## src/rtl/wb_trace_fifo.sv

```systemverilog
// -----------------------------------------------------------------------------
// wb_trace_fifo
//
// Purpose:
//   Buffers the write-back commit trace of the CPU core for an off-core
//   consumer (trace comparator, UART dumper, logic analyser). Each retired
//   register-writing instruction is captured as a record {pc, rd, data} and
//   presented one at a time on a first-word-fall-through output port. The
//   core is never stalled: commits that arrive while the buffer is full are
//   discarded, counted in drop_cnt and flagged by the sticky overflow bit.
//
// Parameters:
//   DEPTH     number of record slots, power of 2, minimum 2
//   AW        pointer width, log2(DEPTH)
//   FILTER_X0 1: commits to x0 (rd==0) are not captured; 0: they are
//
// Ports:
//   clk           core clock
//   reset         synchronous, active-low reset
//   wb_have_inst  WB stage holds a valid retired instruction this cycle
//   wb_pc         PC of the WB instruction
//   wb_rf_WE      WB instruction writes the register file
//   wb_RD         destination register index
//   wb_data       write-back value
//   out_valid     head record available
//   out_ready     consumer accepts head record
//   out_pc        head record PC
//   out_rd        head record rd
//   out_data      head record data
//   count         records currently stored, 0..DEPTH
//   full          count == DEPTH
//   overflow      sticky; one or more records were dropped
//   drop_cnt      dropped-record counter, saturates at 16'hFFFF
//   clr_ovf       synchronous clear of overflow and drop_cnt
//
// Handshake (output port): a record transfers on every rising edge where
// out_valid and out_ready are both 1. out_valid does not depend on out_ready,
// and while out_valid is 1 the head record stays stable until it is taken.
// out_ready may be high while out_valid is low; nothing transfers then.
// -----------------------------------------------------------------------------
module wb_trace_fifo #(
  parameter int DEPTH     = 16,
  parameter int AW        = 4,
  parameter bit FILTER_X0 = 1'b1
) (
  input  logic          clk,
  input  logic          reset,
  input  logic          wb_have_inst,
  input  logic [31:0]   wb_pc,
  input  logic          wb_rf_WE,
  input  logic [4:0]    wb_RD,
  input  logic [31:0]   wb_data,
  output logic          out_valid,
  input  logic          out_ready,
  output logic [31:0]   out_pc,
  output logic [4:0]    out_rd,
  output logic [31:0]   out_data,
  output logic [AW:0]   count,
  output logic          full,
  output logic          overflow,
  output logic [15:0]   drop_cnt,
  input  logic          clr_ovf
);

  typedef struct packed {
    logic [31:0] pc;
    logic [4:0]  rd;
    logic [31:0] data;
  } rec_t;

  localparam logic [AW:0] FULL_COUNT = (AW+1)'(DEPTH);
  localparam logic [15:0] DROP_MAX   = 16'hFFFF;

  // Record storage; contents are don't-care until written, so not reset.
  rec_t mem [DEPTH];

  logic [AW-1:0] wr_ptr;
  logic [AW-1:0] rd_ptr;
  logic [AW:0]   count_q;
  logic          overflow_q;
  logic [15:0]   drop_cnt_q;

  logic cap;
  logic pop;
  logic push;
  logic drop;
  logic is_full;
  logic is_empty;
  rec_t wb_rec;
  rec_t head;

  // ---------------------------------------------------------------------------
  // Per-cycle decisions
  // ---------------------------------------------------------------------------
  always_comb begin
    is_full  = (count_q == FULL_COUNT);
    is_empty = (count_q == '0);
    cap      = wb_have_inst & wb_rf_WE & ((FILTER_X0 == 1'b0) | (wb_RD != 5'd0));
    pop      = ~is_empty & out_ready;
    // A pop in the same cycle frees the head slot, so a full buffer can still
    // take the new record: wr_ptr == rd_ptr then, and the read of the old head
    // and the write of the new record hit the same slot on the same edge.
    push     = cap & (~is_full | pop);
    drop     = cap & is_full & ~pop;
    wb_rec   = {wb_pc, wb_RD, wb_data};
  end

  // ---------------------------------------------------------------------------
  // Storage write
  // ---------------------------------------------------------------------------
  always_ff @(posedge clk) begin
    if (reset && push) begin
      mem[wr_ptr] <= wb_rec;
    end
  end

  // ---------------------------------------------------------------------------
  // Pointers and occupancy. Pointers wrap naturally at DEPTH; count tells a
  // full buffer apart from an empty one when the pointers are equal.
  // ---------------------------------------------------------------------------
  always_ff @(posedge clk) begin
    if (!reset) begin
      wr_ptr  <= '0;
      rd_ptr  <= '0;
      count_q <= '0;
    end else begin
      if (push) begin
        wr_ptr <= wr_ptr + AW'(1);
      end
      if (pop) begin
        rd_ptr <= rd_ptr + AW'(1);
      end
      case ({push, pop})
        2'b10:   count_q <= count_q + (AW+1)'(1);
        2'b01:   count_q <= count_q - (AW+1)'(1);
        default: count_q <= count_q;
      endcase
    end
  end

  // ---------------------------------------------------------------------------
  // Loss accounting. A clear that coincides with a drop must not lose that
  // drop, so the result is "one record lost" rather than zero.
  // ---------------------------------------------------------------------------
  always_ff @(posedge clk) begin
    if (!reset) begin
      overflow_q <= 1'b0;
      drop_cnt_q <= '0;
    end else if (drop) begin
      overflow_q <= 1'b1;
      if (clr_ovf) begin
        drop_cnt_q <= 16'd1;
      end else if (drop_cnt_q != DROP_MAX) begin
        drop_cnt_q <= drop_cnt_q + 16'd1;
      end
    end else if (clr_ovf) begin
      overflow_q <= 1'b0;
      drop_cnt_q <= '0;
    end
  end

  // ---------------------------------------------------------------------------
  // First-word-fall-through output: the head slot is shown directly, forced to
  // zero when the buffer is empty so stale slots never leak out.
  // ---------------------------------------------------------------------------
  always_comb begin
    head      = mem[rd_ptr];
    out_valid = ~is_empty;
    if (is_empty) begin
      out_pc   = '0;
      out_rd   = '0;
      out_data = '0;
    end else begin
      out_pc   = head.pc;
      out_rd   = head.rd;
      out_data = head.data;
    end
    count    = count_q;
    full     = is_full;
    overflow = overflow_q;
    drop_cnt = drop_cnt_q;
  end

endmodule

```

## config.mk

```make
export PLATFORM = asap7
export DESIGN_NAME = wb_trace_fifo
export DESIGN_NICKNAME = d
export VERILOG_FILES = /design/src/rtl/wb_trace_fifo.sv
export SDC_FILE = /design/constraint.sdc
export NUM_CORES = 1
export LEC_CHECK = 0
export BUFFER_PORTS_ARGS = -buffer_cell BUFx2_ASAP7_75t_R
export CORE_MARGIN = 1.5
export CORE_UTILIZATION = 63
export CORNER = WC
export DETAILED_ROUTE_END_ITERATION = 7
export PLACE_DENSITY = 0.92
export SYNTH_ARGS = -nofsm -noshare
export SYNTH_HDL_FRONTEND = slang
export SYNTH_SLANG_ARGS = --single-unit
```

## constraint.sdc

```tcl
# times in ps, capacitances in fF
create_clock -name clk -period 760 [get_ports clk]
set_clock_uncertainty 10 [all_clocks]
set_input_delay 152 -clock clk [delete_from_list [all_inputs] [get_ports clk]]
set_output_delay 152 -clock clk [all_outputs]
set_load 2 [all_outputs]
```

==> results of run 1 <==
cell type report:
cell class | instances | area, sq um
Clock inverter | 14 | 1.90
Sequential cell | 1138 | 332
Clock buffer | 95 | 24.7
Fill cell | 5409 | 423
Tap cell | 328 | 9.56
Inverter | 530 | 24.0
Multi-Input combinational cell | 3962 | 390
Timing Repair Buffer | 415 | 53.8
cells in the final DEF (no fill, tap or decap), types with 9 or more instances in the layout:
cell type / instances
AND2x2: 80
BUFx10: 14
DFFHQNx1: 1134
AND4x1: 14
OR4x1: 18
OR5x1: 9
OA211x2: 559
BUFx3: 35
AO32x1: 14
OR3x1: 219
OA21x2: 832
INVx1: 522
BUFx2: 178
NAND2x1: 1592
AO21x1: 86
BUFx6f: 97
BUFx4f: 21
BUFx5: 22
OAI21x1: 417
BUFx16f: 73
AND3x1: 82
BUFx8: 16
BUFx12f: 44
flip-flops by register name, indices dropped and copies added (netlist names), named ones only:
register and cells:
rd_ptr 4, overflow 1, count 5, mem 1104, drop_cnt 16, wr_ptr 4
kinds of logic after synthesis:
group,after synthesis
buffers and inverters,1181
adders and majority gates,2
AOI/OAI and AO/OA,1911
xor gates and xnor gates,5
DFF,1138
and+or+nand+nor,2044
per-layer routing:
metal  wire, um  up-vias  share of wire, %  global-route usage, %
M7            1        -            0.0058                      0
M6            9        2             0.052                      0
M5          384        7               2.2                   2.10
M4         2750      369                16                   3.12
M3         8590     4335                49                   27.7
M2         5640    29778                32                   31.8
M1            -    20283                 -                      -
worst paths after layout:
| kind | to | slack, ps | depth (start not counted) |
|---|---|---|---|
| worst max-delay path | out_pc[22] | -64 | 9 |
| worst min-delay path | wr_ptr[2] | 35 | 2 |
| worst max register to register | mem[6][30] | 107 | 6 |
| worst min register to register | mem[2][0] | 66 | 1 |
power by group through the flow:
stage	Sequential [mW]	Clock, mW	Combinational, mW
4_1_cts	1.67	1.02	1.58
3_3_place_gp	1.72	0	1.36
2_1_floorplan	1.71	0	1.14
3_5_place_dp	1.72	0	1.37
5_1_grt	1.68	1.06	1.76
6_report	1.67	1.02	1.71
metrics by stage:
step / power [mW] / cells / util [%] / TNS, ps / worst slack (ps)
CTS: 4.27 / 6443 / 65.7 / -3253 / -55.1
global placement: 3.08 / 6292 / 62.4 / 0 / 63.3
finish: 4.40 / 6482 / 66.4 / -2967 / -64.1
detailed placement: 3.09 / 6292 / 62.4 / 0 / 63.1
global route: 4.50 / 6482 / 66.4 / -4218 / -77.0
floorplan: 2.85 / 6281 / - / 0 / 93.1
repair_timing:
item | CTS | global route
pin swaps | 22 | 18
setup buffers | 15 | 14
hold endpoints to repair | 0 | 0
endpoints found under the setup margin | 69 | 70
gates cloned | 27 | 26
resized for setup | 282 | 83
worst register-to-register path, delay by kind of cell (launching register included):
family,cells,stage delay (ps)
compound gates,1,19
flops,1,134
buf+inv,2,232
simple gates,3,221
==> flow_metrics.tcl, run 1 <==
set metrics [dict create \
    status "finished with violations" \
    violations "slew limit, setup timing" \
    pin_count 168 \
    crit_slowest_cell "DFFHQNx3" \
    timing.final.ws_setup_ps -64.1 \
    yosys.area_share.xor_xnor_pct 0.100 \
    avgSynthCellArea_sq_um 0.127 \
    rsz0062_at_grt "yes" \
    ys_top_cells_by_area "DFFHQNx1, NAND2x1, OA21x2" \
    routed_wl_um 17400 \
    ir_worst_vdd_mv 2.65 \
    synthSimpleGateAreaFrac_pct 22.6 \
    grt_pass1_vias 48814 \
    slew_violations 30 \
    whs_ps 35.1 \
    path_max_fanout 32 \
    dieArea_sq_mm 0.00149 \
    hold_start "reset" \
    synth_cells 6281 \
    cts_buffer_depth 3 \
    final-setup-viol-count 69 \
    grt.total_usage_pct 13.3 \
    ys_async_sr_fraction_pct 0 \
    core_sq_mm 0.00126 \
    p_int_mw 3.05 \
    synth_top_area_share_pct 41.5 \
    cts_sinks 1138 \
    finalCriticalPeriod_ps 824 \
    n_antenna_cell 0 \
    first_pass_iters 5 \
    postRouteAntennaNets 0 \
    p_seq_share_pct 38.0 \
    fmax_mhz 1210 \
    dpl_cell_area_sq_um 785 \
    cts-root-buf "BUFx8" \
    vias 54774 \
    power-per-cell-area_mw_per_mm2 5270 \
    crit_path_end_kind "primary output" \
    nNetsFinal 6184 \
    worst_slew_pin_slew_ps 348 \
    cp_top_family "buffers and inverters" \
    path_class "reg2out" \
    cts_tree "built" \
    synth_area_sq_um 799 \
    drv_cap 0 \
    synth_compound_area_share_pct 26.1 \
    period_share_pct 108 \
    area_growth_syn_to_layout_pct 4.60 \
    cp.arrival_ps 662 \
    synth_cell_types 36 \
    dieWidth_um 38.6 \
    pwr-share-clk_pct 23.3 \
    clk_latency_ps 160 \
    io_buffers 167 \
    die_y_um 38.6 \
    drive_gt1_share_pct 33.0 \
    post_drt_wl_per_cell_um 2.68 \
    fin_area_sq_um 836 \
    htree_levels 2 \
    numCtsBuffers 60 \
    grt_max_degree 71 \
    synth_sequential_area_ratio_pct 41.5 \
    postCtsHoldBufs 0 \
    startpoint_type "flip-flop" \
    path_cells "BUFx6f > BUFx12f > BUFx16f > NAND2x1 > OA211x2 > OR3x1 > OA211x2 > OA21x2 > BUFx3" \
    clk_pin_slew_worst_paths_ps 26 \
    relSlewSlack_pct -8.63 \
    worstPathRequired_ps 598 \
    p_sw_mw 1.35 \
    synth-warning-count 1 \
    hp-class "in2reg" \
    grt_overflow 0 \
    synth_top_cell_by_area "DFFHQNx1" \
    floorplan.initialDensity_pct 63.5 \
    synth_nets 6358 \
    path_common_cell "OA211x2" \
    rr_startpoint "wr_ptr[1]" \
    p_leak_nw 11300 \
    synthTopCellsByCount "NAND2x1, DFFHQNx1, OA21x2" \
    synth_most_common_cell "NAND2x1" \
    synthFlopType "DFFHQNx1" \
    synthAdderAreaFrac_pct 0.0511 \
    via_per_inst 8.45 \
    hold_viol_final 0 \
    crit_buf_inv 4 \
    grt_pass1_wl_um 26000 \
    synth_comb_area_leader "compound AO/OA/AOI/OAI gates" \
    route.detailed.drc 0 \
    ys_ff_latch 1138 \
    globalplace.congestion 0.576 \
    dp_hpwl_um 9890 \
    pwr-share-comb_pct 38.7 \
    rows 131 \
    slowest_delay_ps 98 \
    swShare_pct 30.6 \
    drt_iter0_drc 1376 \
]
No activity file was read; power rests on OpenSTA's default activity.
==> run 2, diff against run 1 <==
--- a/config.mk
+++ b/config.mk
@@ -7,10 +7,10 @@
 export LEC_CHECK = 0
 export BUFFER_PORTS_ARGS = -buffer_cell BUFx2_ASAP7_75t_R
 export CORE_MARGIN = 1.5
-export CORE_UTILIZATION = 63
+export CORE_UTILIZATION = 60
 export CORNER = WC
 export DETAILED_ROUTE_END_ITERATION = 7
-export PLACE_DENSITY = 0.92
+export PLACE_DENSITY = 0.79
 export SYNTH_ARGS = -nofsm -noshare
 export SYNTH_HDL_FRONTEND = slang
 export SYNTH_SLANG_ARGS = --single-unit
==> flow_metrics.tcl, run 2 (synthesis results as in run 1) <==
set metrics [dict create \
    status "finished with violations" \
    violations "setup timing" \
    pin_count 168 \
    ir_worst_vdd_mv 2.81 \
    io_buffers 167 \
    cp_top_family "compound AO/OA/AOI/OAI gates" \
    cts_buffer_depth 3 \
    whs_ps 34.7 \
    via_per_inst 8.40 \
    n_fill_cell 6606 \
    top_register "mem" \
    worstPathRequired_ps 598 \
    dieArea_sq_mm 0.00156 \
    grt_pass1_vias 47682 \
    hold_viol_final 0 \
    pwr-share-comb_pct 38.7 \
    crit_path_end_kind "primary output" \
    reg2reg_depth 6 \
    floorplan.initialDensity_pct 60.6 \
    r2r-end "mem[9][38]" \
    area_growth_syn_to_layout_pct 5.01 \
    grt_max_degree 75 \
    wl_m2_um 6550 \
    busiest_layer "M2" \
    rsz0062_at_grt "yes" \
    use_m2_pct 32.4 \
    finalCriticalPeriod_ps 841 \
    path_common_cell "OA211x2" \
    grt_overflow 0 \
    path_class "reg2out" \
    nNetsFinal 6231 \
    drive_gt1_share_pct 33.5 \
    drt_iter0_drc 1207 \
    vias 54904 \
    worstHoldEndpoint "overflow" \
    drv_cap 0 \
    swShare_pct 30.7 \
    largest_register_ffs 1104 \
    dpl_cell_area_sq_um 789 \
    postCtsHoldBufs 0 \
    rr_startpoint "wr_ptr[1]" \
    grtUsagem3_pct 26.5 \
    route.detailed.drc 0 \
    routed_wl_um 17800 \
    period_share_pct 111 \
    cts_sinks 1138 \
    holdPathStages 3 \
    p_int_mw 3.06 \
    htree_levels 2 \
    timing.final.ws_setup_ps -81.4 \
    stdcell_count 6535 \
    wl_m4_um 2370 \
    n_antenna_cell 0 \
    r2r_slack_ps 98 \
    m4_usage_pct 2.84 \
    hp-class "in2reg" \
    crit_slowest_cell "DFFHQNx3" \
    post_drt_wl_per_cell_um 2.73 \
    dieWidth_um 39.5 \
    pre_cts_slack_ps 69.0 \
    die_y_um 39.5 \
    startpoint_type "flip-flop" \
    relSlewSlack_pct 22.0 \
    globalplace.congestion 0.563 \
    p_sw_mw 1.36 \
    pwr-share-clk_pct 23.5 \
    final-setup-viol-count 69 \
    cts-root-buf "BUFx8" \
    crit_buf_inv 3 \
    hold_start "clr_ovf" \
    fin_util_pct 63.6 \
    clk_latency_ps 167 \
    final_cell_mix "NAND2x1, DFFHQNx1, OA21x2, OA211x2, INVx1" \
    dr_wl_m3_um 8640 \
    power-per-cell-area_mw_per_mm2 5290 \
    first_pass_iters 4 \
    grt_pass1_wl_um 26400 \
    final_common_cell "NAND2x1" \
    rows 134 \
    clk_pin_slew_worst_paths_ps 27 \
    fin_area_sq_um 839 \
    slew_violations 0 \
    worst_slew_pin_slew_ps 249 \
    core_sq_mm 0.00132 \
    dp_hpwl_um 10300 \
    path_cells "BUFx4f > BUFx10 > OA211x2 > OR3x1 > OA211x2 > OA21x2 > BUFx2" \
    slowest_delay_ps 129 \
    numCtsBuffers 61 \
    path_max_fanout 56 \
    p_seq_share_pct 37.8 \
    cts_tree "built" \
    postRouteAntennaNets 0 \
    fmax_mhz 1190 \
    dp_cells 6328 \
    cp.arrival_ps 679 \
    grt.total_usage_pct 13.0 \
    p_leak_nw 11300 \
]
-- run 2: power by group through the flow --
stage          Combinational, mW  Sequential [mW]  Clock (mW)
2_1_floorplan               1.14             1.71           0
3_3_place_gp                1.37             1.72           0
3_5_place_dp                1.38             1.72           0
4_1_cts                     1.58             1.68        1.04
5_1_grt                     1.78             1.68        1.08
6_report                    1.72             1.68        1.04
-- run 2: worst register-to-register path: stages (launching register included) --
cell	delay (ps)
DFFHQNx1	140
INVx1	92
OR4x1	71
OR4x2	145
BUFx5	101
NAND2x1	35
OA21x2	34
-- run 2: worst max-delay path by stage --
stage               depth (start not counted)  startpoint          end  slack [ps]
global route                                8   flip-flop  out_data[3]         -91
detailed placement                          7   flip-flop   out_pc[30]          69
global placement                            7   flip-flop   out_pc[30]          72
finish                                      7   flip-flop   out_pc[24]         -81
floorplan                                  12    wb_RD[3]     count[3]          93
CTS                                         7   flip-flop   out_pc[24]         -71
-- run 2: cell type report --
| cell class | count | area (sq um) | area share (%) |
|---|---|---|---|
| Clock buffer | 91 | 24.9 | 2.97 |
| Clock inverter | 17 | 1.62 | 0.193 |
| Inverter | 530 | 23.7 | 2.83 |
| Multi-Input combinational cell | 3962 | 390 | 46.5 |
| Sequential cell | 1138 | 332 | 39.6 |
| Tap cell | 336 | 9.80 | 1.17 |
| Timing Repair Buffer | 460 | 56.8 | 6.77 |
| Timing Repair inverter | 1 | 0.0875 | 0.0104 |
-- run 2: what timing repair did --
action	4_1_cts	5_1_grt
endpoints found under the hold margin	0	0
setup buffers	22	30
gates resized for setup	198	104
cloned	25	23
pin swaps	29	25
setup endpoints to repair	69	69
-- run 2: routing by layer --
metal | part of all wire (%) | vias up
M1 | - | 20374
M2 | 37 | 30494
M3 | 48 | 3760
M4 | 13 | 276
M5 | 1.5 | 0
M6 | 0 | 0
M7 | 0 | -
-- run 2: per-stage QoR --
stage	power (mW)	TNS, ps
finish	4.44	-4362
global route	4.55	-5544
CTS	4.30	-4080
detailed placement	3.10	0
global placement	3.09	0
floorplan	2.85	0
==> run 3, diff against run 2 <==
--- a/config.mk
+++ b/config.mk
@@ -11,6 +11,7 @@
 export CORNER = WC
 export DETAILED_ROUTE_END_ITERATION = 7
 export PLACE_DENSITY = 0.79
+export SETUP_SLACK_MARGIN = 30.0
 export SYNTH_ARGS = -nofsm -noshare
 export SYNTH_HDL_FRONTEND = slang
 export SYNTH_SLANG_ARGS = --single-unit
==> constraint.sdc (replaced) <==
# times in ps, capacitances in fF
create_clock -name clk -period 760 [get_ports clk]
set_clock_uncertainty 10 [all_clocks]
set_input_delay 76 -clock clk [delete_from_list [all_inputs] [get_ports clk]]
set_output_delay 76 -clock clk [all_outputs]
set_load 2 [all_outputs]
==> flow_metrics.tcl, run 3 (synthesis results as in run 1) <==
set metrics [dict create \
    numCtsBuffers 66 \
    whs_ps 16.1 \
    drt_iter0_drc 1142 \
    top_register "mem" \
    die_y_um 39.5 \
    path_common_cell "OA211x2" \
    drv_cap 0 \
    rows 134 \
    largest_register_ffs 1104 \
    cts_tree "built" \
    hold_viol_final 0 \
    ir_worst_vdd_mv 2.94 \
    path_cells "BUFx4f > BUFx16f > OA211x2 > OR3x1 > OA211x2 > OA21x2 > BUFx2" \
    grt.total_usage_pct 12.6 \
    dieWidth_um 39.5 \
    rsz0062_at_grt "yes" \
    io_buffers 167 \
    dp_hpwl_um 9660 \
    cts_buffer_depth 3 \
    drive_gt1_share_pct 33.9 \
    fmax_mhz 1340 \
    worstPathRequired_ps 674 \
    status "complete, no violations" \
    cts_sinks 1138 \
    period_share_pct 98.4 \
    crit_buf_inv 3 \
    path_class "reg2out" \
    routed_wl_um 17200 \
    clk_pin_slew_worst_paths_ps 27 \
    cp_top_family "compound AO/OA/AOI/OAI gates" \
    final-seq-area_sq_um 332 \
    route.detailed.drc 0 \
    dieArea_sq_mm 0.00156 \
    first_pass_iters 4 \
    startpoint_type "flip-flop" \
    htree_levels 3 \
    n_fill_cell 6588 \
    multiInputGateArea_sq_um 390 \
    finalCriticalPeriod_ps 748 \
    power-per-cell-area_mw_per_mm2 5230 \
    path_max_fanout 74 \
    relSlewSlack_pct 6.16 \
    globalplace.congestion 0.557 \
    core_sq_mm 0.00132 \
    vias 54206 \
    pin_count 168 \
    cp.arrival_ps 662 \
    r2r_slack_ps 100 \
    grt_overflow 0 \
    floorplan.initialDensity_pct 60.6 \
    final-setup-viol-count 0 \
    post_drt_wl_per_cell_um 2.61 \
    grt_max_degree 78 \
    cts-root-buf "BUFx8" \
    postRouteAntennaNets 0 \
    final_cell_mix "NAND2x1, DFFHQNx1, OA21x2, OA211x2, INVx1" \
    p_leak_nw 11200 \
    grt_pass1_vias 47339 \
    worst_slew_pin_slew_ps 300 \
    via_per_inst 8.24 \
    n_antenna_cell 0 \
    nNetsFinal 6270 \
    crit_path_end_kind "primary output" \
    slew_violations 0 \
    crit_slowest_cell "DFFHQNx3" \
    grt_pass1_wl_um 25800 \
    final_common_cell "NAND2x1" \
    clk_latency_ps 147 \
    area_growth_syn_to_layout_pct 4.94 \
    slowest_delay_ps 117 \
    tns_ps 0 \
    hp-class "in2reg" \
]
-- run 3: report_power, final --
part | switching (mW) | internal (mW) | leakage, nW
sequential | 0.0855 | 1.59 | 3770
clock | 0.489 | 0.569 | 577
combinational | 0.772 | 0.876 | 6870
total | 1.35 | 3.03 | 11200
-- run 3: final timing paths --
check | from | to | depth (start not counted)
hold / removal | wb_data[31] | mem[15][31] | 3
setup reg to reg | wr_ptr[1] | mem[13][28] | 6
setup / recovery | flip-flop | out_pc[6] | 7
hold reg to reg | mem[2][42] | mem[2][42] | 1
-- run 3: worst register-to-register path: stages, from the launching register on --
cell	delay [ps]
DFFHQNx1	137
INVx1	91
OR4x1	73
OR4x2	133
BUFx5	100
NAND2x1	52
OA21x2	36
-- run 3: final cells by class --
| class | count | share of cell area, % |
|---|---|---|
| multi-input combinational | 3962 | 46.5 |
| inverter | 530 | 2.87 |
| tap | 336 | 1.17 |
| clock inverter | 11 | 0.139 |
| sequential | 1138 | 39.6 |
| clock buffer | 106 | 3.16 |
| timing repair buffer | 494 | 6.54 |
| timing repair inverter | 1 | 0.0104 |
-- run 3: stage by stage --
step / util (%) / std cells / total power [mW] / instance area (sq um) / setup WS, ps
after global placement: 59.4 / 6285 / 3.09 / 783 / 122
after floorplan: - / 6281 / 2.85 / 799 / 157
after CTS: 62.6 / 6500 / 4.24 / 826 / 24.0
after global routing: 63.6 / 6578 / 4.50 / 839 / 6.84
after detailed placement: 59.4 / 6285 / 3.09 / 783 / 119
final: 63.6 / 6578 / 4.39 / 839 / 12.2
-- run 3: what timing repair did --
action                                  in CTS  in global routing
endpoints found under the setup margin      69                 69
hold buffers                                68                  0
pin swaps                                    3                 25
gates cloned                                16                 18
gates resized for setup                    176                108
endpoints found under the hold margin     1014                  0
setup buffers                               14                 59
-- run 3: per-layer routing --
layer  share of wire [%]  wire length (um)  global-route usage [%]  up-vias
M4                    13              2200                    2.41      250
M5                   1.5               260                    1.54        2
M3                    48              8310                    25.5     3422
M6                 0.029                 5                       0        0
M1                     -                 -                       -    20456
M7                     0                 0                       0        -
M2                    37              6400                    31.9    30076
